===== config.mk =====
export PLATFORM = asap7
export DESIGN_NAME = key_pulse_gen
export DESIGN_NICKNAME = d
export VERILOG_FILES = /design/src/rtl/key_pulse_gen.sv
export SDC_FILE = /design/constraint.sdc
export NUM_CORES = 1
export LEC_CHECK = 0
export BUFFER_PORTS_ARGS = -buffer_cell BUFx2_ASAP7_75t_R
export CAP_MARGIN = 10
export CORE_UTILIZATION = 56
export CORNER = TC
export CTS_BUF_LIST = BUFx4_ASAP7_75t_R
export CTS_CLUSTER_SIZE = 8
export DETAILED_ROUTE_END_ITERATION = 6
export PLACE_DENSITY = 0.87
export SLEW_MARGIN = 20
export SYNTH_ARGS = -nofsm -noshare
export SYNTH_HDL_FRONTEND = slang
export SYNTH_SLANG_ARGS = --single-unit
export TNS_END_PERCENT = 50

===== constraint.sdc =====
# times in ps, capacitances in fF
create_clock -name clk -period 565 [get_ports clk]
set_input_delay 169.5 -clock clk [delete_from_list [all_inputs] [get_ports clk]]
set_output_delay 169.5 -clock clk [all_outputs]
set_load 10 [all_outputs]

===== src/rtl/key_pulse_gen.sv =====
// key_pulse_gen: pushbutton conditioner. Synchronises a raw bouncing key,
// debounces both press and release, and emits one clk-wide strobe per
// confirmed press, with optional auto-repeat while the key stays held.
module key_pulse_gen #(
  parameter int DEBOUNCE_CYCLES = 500000,
  parameter int HOLD_CYCLES     = 25000000,
  parameter int REPEAT_CYCLES   = 5000000,
  parameter int CNT_W           = 25,
  parameter int ACTIVE_LOW      = 1
) (
  input  logic clk,
  input  logic clr,
  input  logic btn_raw,
  input  logic repeat_en,
  output logic pulse,
  output logic level,
  output logic busy
);

  localparam int SYNC_STAGES = 2;

  // Terminal counts; the timer is compared against these and cleared on
  // every state change, so it never needs to wrap.
  localparam logic [CNT_W-1:0] DEB_LAST = CNT_W'(DEBOUNCE_CYCLES - 1);
  localparam logic [CNT_W-1:0] HOLD_LAST = CNT_W'(HOLD_CYCLES - 1);
  localparam logic [CNT_W-1:0] REP_LAST = CNT_W'(REPEAT_CYCLES - 1);

  typedef enum logic [2:0] {
    IDLE      = 3'd0,
    PRESS_CHK = 3'd1,
    HELD      = 3'd2,
    REPEAT    = 3'd3,
    REL_CHK   = 3'd4
  } state_t;

  state_t                 state_reg, state_next;
  logic [CNT_W-1:0]       timer_reg, timer_next;
  logic                   pulse_reg, pulse_next;
  logic                   level_reg, level_next;
  logic [SYNC_STAGES-1:0] sync_reg;
  logic                   pressed;
  logic                   p_s;

  // Normalise polarity so that 1 always means "pressed" from here on.
  assign pressed = btn_raw ^ (ACTIVE_LOW != 0);
  assign p_s     = sync_reg[SYNC_STAGES-1];

  // Two-flop synchroniser for the asynchronous key level; resets to released.
  always_ff @(posedge clk) begin
    if (clr) begin
      sync_reg <= '0;
    end else begin
      sync_reg <= {sync_reg[SYNC_STAGES-2:0], pressed};
    end
  end

  // State, timer and registered outputs.
  always_ff @(posedge clk) begin
    if (clr) begin
      state_reg <= IDLE;
      timer_reg <= '0;
      pulse_reg <= 1'b0;
      level_reg <= 1'b0;
    end else begin
      state_reg <= state_next;
      timer_reg <= timer_next;
      pulse_reg <= pulse_next;
      level_reg <= level_next;
    end
  end

  // Next-state logic. A change on p_s is checked before any timer limit so
  // a bounce or release on the limit edge never produces a pulse.
  always_comb begin
    state_next = state_reg;
    timer_next = timer_reg;
    pulse_next = 1'b0;
    level_next = level_reg;
    unique case (state_reg)
      IDLE: begin
        level_next = 1'b0;
        timer_next = '0;
        if (p_s) begin
          state_next = PRESS_CHK;
        end
      end
      PRESS_CHK: begin
        if (!p_s) begin
          state_next = IDLE;
          timer_next = '0;
        end else if (timer_reg == DEB_LAST) begin
          state_next = HELD;
          timer_next = '0;
          pulse_next = 1'b1;
          level_next = 1'b1;
        end else begin
          timer_next = timer_reg + 1'b1;
        end
      end
      HELD: begin
        level_next = 1'b1;
        if (!p_s) begin
          state_next = REL_CHK;
          timer_next = '0;
        end else if (!repeat_en) begin
          timer_next = '0;
        end else if (timer_reg == HOLD_LAST) begin
          state_next = REPEAT;
          timer_next = '0;
          pulse_next = 1'b1;
        end else begin
          timer_next = timer_reg + 1'b1;
        end
      end
      REPEAT: begin
        level_next = 1'b1;
        if (!p_s) begin
          state_next = REL_CHK;
          timer_next = '0;
        end else if (!repeat_en) begin
          state_next = HELD;
          timer_next = '0;
        end else if (timer_reg == REP_LAST) begin
          timer_next = '0;
          pulse_next = 1'b1;
        end else begin
          timer_next = timer_reg + 1'b1;
        end
      end
      REL_CHK: begin
        level_next = 1'b1;
        if (p_s) begin
          // Release bounce: return to HELD without a fresh press pulse.
          state_next = HELD;
          timer_next = '0;
        end else if (timer_reg == DEB_LAST) begin
          state_next = IDLE;
          timer_next = '0;
          level_next = 1'b0;
        end else begin
          timer_next = timer_reg + 1'b1;
        end
      end
      default: begin
        state_next = IDLE;
        timer_next = '0;
        level_next = 1'b0;
      end
    endcase
  end

  assign pulse = pulse_reg;
  assign level = level_reg;
  assign busy  = (state_reg != IDLE);

endmodule


==> results of run 1 <==
[final cells by class]
cell class	count	area, sq um
Fill cell	217	16.29
Clock inverter	3	0.1750
Inverter	14	0.6124
Clock buffer	5	0.5103
Sequential cell	32	9.331
Multi-Input combinational cell	133	13.59
Tap cell	48	1.400
Timing Repair Buffer	6	0.4374
[report_power, final]
part           leakage [nW]  switching (W)  internal, W
logic                  15.2     0.00000663   0.00000460
clock network         0.750      0.0000224    0.0000173
registers              7.02    0.000000988    0.0000680
[metrics by stage]
stage | total power [W] | utilization | hold WS [ps] | cells | setup WS (ps)
after floorplan | 0.00008129 | - | 48.54 | 189 | 214.7
after global placement | 0.00008289 | 0.5992 | 49.36 | 233 | 179.5
after detailed placement | 0.00008293 | 0.5992 | 49.92 | 233 | 178.0
after CTS | 0.0001203 | 0.6154 | 49.87 | 241 | 160.8
after global routing | 0.0001228 | 0.6154 | 51.62 | 241 | 153.7
final | 0.0001200 | 0.6154 | 49.82 | 241 | 162.1
[kinds of logic after synthesis]
family          synth area share
compound gates            0.1102
xor+xnor                 0.04673
buf+inv                  0.05812
flops                     0.3835
simple gates              0.4014
[worst max-delay path: cells and delay by family (launching register included)]
kind / cells / cell delay (ps)
flip-flops: 1 / 83
AND/OR/NAND/NOR: 2 / 52
buffers and inverters: 1 / 43
[cell usage after synthesis, types with 2 or more instances]
cell	instances
DFFHQNx1	32
AND2x2	12
AO21x1	4
INVx1	14
OA211x2	4
NOR2x1	14
OR4x1	4
BUFx2	9
OR2x2	4
OR4x2	2
AND5x1	8
OR5x1	2
AND4x1	11
OAI21x1	9
OA21x2	2
XOR2x2	5
NAND2x1	14
AND3x1	19
OR3x1	8
[routing by layer]
layer  track usage  vias to the layer above
M1               -                      673
M2          0.1396                      885
M3          0.1422                       88
M6               0                        0
M4         0.02249                       16
M5         0.02759                        0
M7               0                        -
[cell usage in the layout, fill, tap and decap left out, types with 2 or more instances in the layout]
cell type	instances
XOR2x2	5
OR2x2	4
OA211x2	4
BUFx4	5
INVx1	14
NAND2x1	14
DFFHQNx1	32
AND5x1	8
OR5x1	2
NOR2x1	14
INVx2	3
AO21x1	4
AND3x1	19
BUFx2	6
OR4x1	4
OA21x2	2
OAI21x1	9
AND4x1	11
OR4x2	2
OR3x1	8
AND2x2	12
[path summary, 6_finish.rpt]
check,start,to,slack (ps),depth (start not counted)
worst min register to register,sync_reg[0],sync_reg[1],50,1
worst max-delay path,state_reg[1],busy,162,3
worst min-delay path,sync_reg[0],sync_reg[1],50,1
worst max register to register,timer_reg[0],timer_reg[8],200,6
==> flow_metrics.tcl, run 1 <==
set metrics [dict create \
    tns_ps 0 \
    die_area_sq_um 73.81 \
    slowest_stage "DFFHQNx1" \
    synth_top_cell_by_area "DFFHQNx1" \
    m3_length_microns 198 \
    leakagePower_nw 22.93 \
    cp_max_fo 8 \
    yosysUniqueCellTypes 31 \
    finalCritPeriodShare 0.7132 \
    dp_hpwl_microns 292.3 \
    top_layer "M5" \
    core_sq_um 42.34 \
    grt_max_degree 26 \
    synth_area_sq_um 24.33 \
    path_class "reg2out" \
    largest_register_ffs 25 \
    clockBufferDepth 2 \
    async_flop_share 0 \
    maxClockFrequency_mhz 2482 \
    gp_congestion 0.5574 \
    ioPinCount 7 \
    ctsHtreeMaxLevel 2 \
    cts_tree "built" \
    worst_setup_path_end_kind "output port" \
    final-hold-violation-count 0 \
    worst_path_largest_cell_delay_ps 83 \
    final_area_sq_um 26.05 \
    drt_iter0_drc 38 \
    grt_pass1_vias 1596 \
    io_buffers 6 \
    synthCells 189 \
    viasPerCell 6.896 \
    cts.clk_slew.worst_paths_ps 20 \
    dr_wl_m4_microns 32 \
    relSlewSlack 0.7234 \
    insertedDiodeCount 0 \
    drive_gt1_frac 0.2539 \
    synthFlopType "DFFHQNx1" \
    grtUsageTotal 0.06864 \
    synth_top_area_share 0.3835 \
    synth_area_per_cell_sq_um 0.1288 \
    holdCritPathClass "reg2reg" \
    syn_nets 193 \
    yosys_warnings 1 \
    p_per_area_mw_per_mm2 4605 \
    synth.area.top_cells "DFFHQNx1 38%, AND3x1 6.8%, NAND2x1 5.0%, NOR2x1 5.0%, AND4x1 4.6%" \
    rows 24 \
    wl_per_cell_microns 1.577 \
    dr.pass1.iters 2 \
    ant_nets 0 \
    setup_violations 0 \
    grt-ovfl-total 0 \
    drv_cap 0 \
    area_growth_pct 7.070 \
    min_period_ps 402.9 \
    nNetsFinal 196 \
    drv_slew 0 \
    die_h_microns 8.591 \
    cp_cell_sequence "AND2x2 -> NAND2x1 -> BUFx2" \
    worst_slew_pin_slew_ps 88.51 \
    fp.dieW_microns 8.591 \
    initial_utilization 0.5747 \
    finalClockSkew_ps 3.445 \
    grt_pass1_wl_microns 675 \
    cts_setup_buffers 0 \
    ctsResizeCount 0 \
    yosys_register_bits 32 \
    root_buffer "BUFx4" \
    vias 1662 \
    cp_data_required_time_ps 396 \
    run_status "completed" \
    ir_worst_vdd_v 0.001120 \
    synth-seq-area-share 0.3835 \
    cts_hold_buf 0 \
    cts_buffers 5 \
    wl_m2_microns 138 \
    startpoint_type "register" \
    crit_arrival_ps 233 \
    rsz0062_at_grt "false" \
    placed_area_sq_um 25.37 \
    numClockSinks 32 \
    route.detailed.drc 0 \
    routed_wl_microns 380 \
    clkLatencyLatePin_ps 54 \
]
(Power assumes the default switching activity.)
==> run 2: changes to the inputs <==
--- a/config.mk
+++ b/config.mk
@@ -5,6 +5,7 @@
 export SDC_FILE = /design/constraint.sdc
 export NUM_CORES = 1
 export LEC_CHECK = 0
+export ABC_AREA = 1
 export BUFFER_PORTS_ARGS = -buffer_cell BUFx2_ASAP7_75t_R
 export CAP_MARGIN = 10
 export CORE_UTILIZATION = 56
@@ -12,7 +13,7 @@
 export CTS_BUF_LIST = BUFx4_ASAP7_75t_R
 export CTS_CLUSTER_SIZE = 8
 export DETAILED_ROUTE_END_ITERATION = 6
-export PLACE_DENSITY = 0.87
+export PLACE_DENSITY = 0.9
 export SLEW_MARGIN = 20
 export SYNTH_ARGS = -nofsm -noshare
 export SYNTH_HDL_FRONTEND = slang
==> constraint.sdc (replaced) <==
# times in ps, capacitances in fF
create_clock -name clk -period 364 [get_ports clk]
set_input_delay 109.2 -clock clk [delete_from_list [all_inputs] [get_ports clk]]
set_output_delay 109.2 -clock clk [all_outputs]
set_load 10 [all_outputs]
==> run 2 against run 1 <==
Final area grew 32%. First-iteration DRC count shrank 13%. Register-to-register slack lost 140 ps. Largest power group unchanged. Highest routed layer unchanged.
==> flow_metrics.tcl, run 2 <==
set metrics [dict create \
    yosys_register_bits 32 \
    synth_area_per_cell_sq_um 0.1303 \
    finalCritPeriodShare 0.9189 \
    fillCellCount 264 \
    worst_slew_pin_slew_ps 93.00 \
    path_class "reg2out" \
    ant_nets 0 \
    synth_top_cell_by_area "DFFHQNx1" \
    maxClockFrequency_mhz 2990 \
    cts_setup_buffers 0 \
    cts_buffers 5 \
    drt_iter0_drc 33 \
    root_buffer "BUFx4" \
    rows 27 \
    grtUsagem2 0.1358 \
    leakagePower_nw 28.61 \
    crit_arrival_ps 225 \
    yosysUniqueCellTypes 31 \
    synthMostInstantiatedCell "NOR2x1" \
    numClockSinks 32 \
    nNetsFinal 263 \
    ctsResizeCount 0 \
    gp_congestion 0.5250 \
    clockBufferDepth 2 \
    fp.dieW_microns 9.597 \
    ir_worst_vdd_v 0.001976 \
    grt_pass1_wl_microns 779 \
    synth.area.top_cells "DFFHQNx1 29%, NOR2x2 11%, NOR2x1 9.7%, NAND2x1 8.9%, XOR2x2 7.9%" \
    startpoint_type "register" \
    ctsHtreeMaxLevel 2 \
    register_area_sq_um 9.331 \
    cp_max_fo 5 \
    grt-ovfl-total 0 \
    grt_max_degree 14 \
    pre_cts_ws_ps 59.42 \
    finalWorstSetupSlack_ps 29.51 \
    core_sq_um 55.11 \
    cts_tree "built" \
    die_area_sq_um 92.10 \
    holdCritPathClass "reg2reg" \
    multi_input_comb_area_sq_um 20.83 \
    synthFlopType "DFFHQNx1" \
    die_h_microns 9.597 \
    run_status "completed" \
    synth-seq-area-share 0.2887 \
    area_growth_pct 6.630 \
    drv_cap 0 \
    m3_usage 0.1467 \
    grt_pass1_vias 1913 \
    p_per_area_mw_per_mm2 8146 \
    layout_commonest_cell "NOR2x1" \
    top_usage_layer "M3" \
    slowest_stage "DFFHQNx1" \
    min_period_ps 334.5 \
    viasPerCell 5.968 \
    dr.pass1.iters 4 \
    synthTopCellsByCount "36 x NOR2x1, 33 x NAND2x1, 32 x DFFHQNx1" \
    io_buffers 6 \
    syn_nets 252 \
    grtUsageTotal 0.06753 \
    worst_setup_path_end_kind "output port" \
    finalClockSkew_ps 3.326 \
    initial_utilization 0.5865 \
    wl_per_cell_microns 1.411 \
    relSlewSlack 0.7094 \
    synth_top_area_share 0.2887 \
    async_flop_share 0 \
    routed_wl_microns 443 \
    final_cell_mix "36 x NOR2x1, 33 x NAND2x1, 32 x DFFHQNx1" \
    hold_slack_ps 48.90 \
    synthCells 248 \
    drive_gt1_frac 0.3346 \
    drv_slew 0 \
    final-hold-violation-count 0 \
    setup_violations 0 \
    route.detailed.drc 0 \
    tns_ps 0 \
    cp_data_required_time_ps 255 \
    yosys_warnings 1 \
    vias 1874 \
    cts.clk_slew.worst_paths_ps 22 \
    synth_area_sq_um 32.32 \
    worst_path_largest_cell_delay_ps 70 \
    rsz0062_at_grt "false" \
    ioPinCount 7 \
    clkLatencyLatePin_ps 55 \
    fin_total_pwr_w 0.0002808 \
    largest_register_ffs 25 \
    insertedDiodeCount 0 \
    cts_hold_buf 0 \
    cp_cell_sequence "AND2x4 -> NAND2x1 -> BUFx2" \
    use_m4 0.01870 \
    dp_hpwl_microns 359 \
]
-- run 2: logic make-up after synthesis --
| family | Yosys count | share of synthesized area |
|---|---|---|
| buffers and inverters | 33 | 0.06676 |
| xor gates and xnor gates | 20 | 0.09923 |
| AOI/OAI and AO/OA | 21 | 0.07217 |
| DFF | 32 | 0.2887 |
| and+or+nand+nor | 142 | 0.4732 |
-- run 2: path summary, 6_finish.rpt --
path	start	endpoint	slack (ps)	cells past startpoint
worst min register to register	sync_reg[0]	sync_reg[1]	49	1
worst max-delay path	state_reg[0]	busy	30	3
worst max register to register	timer_reg[19]	timer_reg[0]	60	10
worst min-delay path	sync_reg[0]	sync_reg[1]	49	1
-- run 2: area by class of cell --
class                           count  area share
Inverter                           29     0.04103
Tap cell                           54     0.04569
Multi-Input combinational cell    183      0.6045
Timing Repair Buffer                8     0.01777
Clock inverter                      3    0.005499
Clock buffer                        5     0.01481
Sequential cell                    32      0.2707
-- run 2: metrics by stage --
step / cells / cell area (sq um) / util
6_report: 314 / 34.47 / 0.6254
5_1_grt: 314 / 34.47 / 0.6254
4_1_cts: 314 / 34.47 / 0.6254
3_5_place_dp: 306 / 33.77 / 0.6127
3_3_place_gp: 306 / 33.77 / 0.6127
2_1_floorplan: 248 / 32.32 / -
-- run 2: power breakdown --
part | internal (W) | switching, W
Sequential | 0.000114 | 0.00000778
Combinational | 0.0000346 | 0.0000593
Clock | 0.0000273 | 0.0000375
Total | 0.000176 | 0.000105
-- run 2: layer usage --
| layer | routed length [microns] | vias to the layer above |
|---|---|---|
| M1 | - | 793 |
| M2 | 169 | 1012 |
| M3 | 237 | 58 |
| M4 | 24 | 11 |
| M5 | 12 | 0 |
| M6 | 0 | 0 |
| M7 | 0 | - |
-- run 2: worst max-delay path, delay by kind of cell, from the launching register on --
| family | cells | cell delay [ps] |
|---|---|---|
| buffers and inverters | 1 | 46 |
| flip-flops | 1 | 70 |
| AND/OR/NAND/NOR | 2 | 52 |
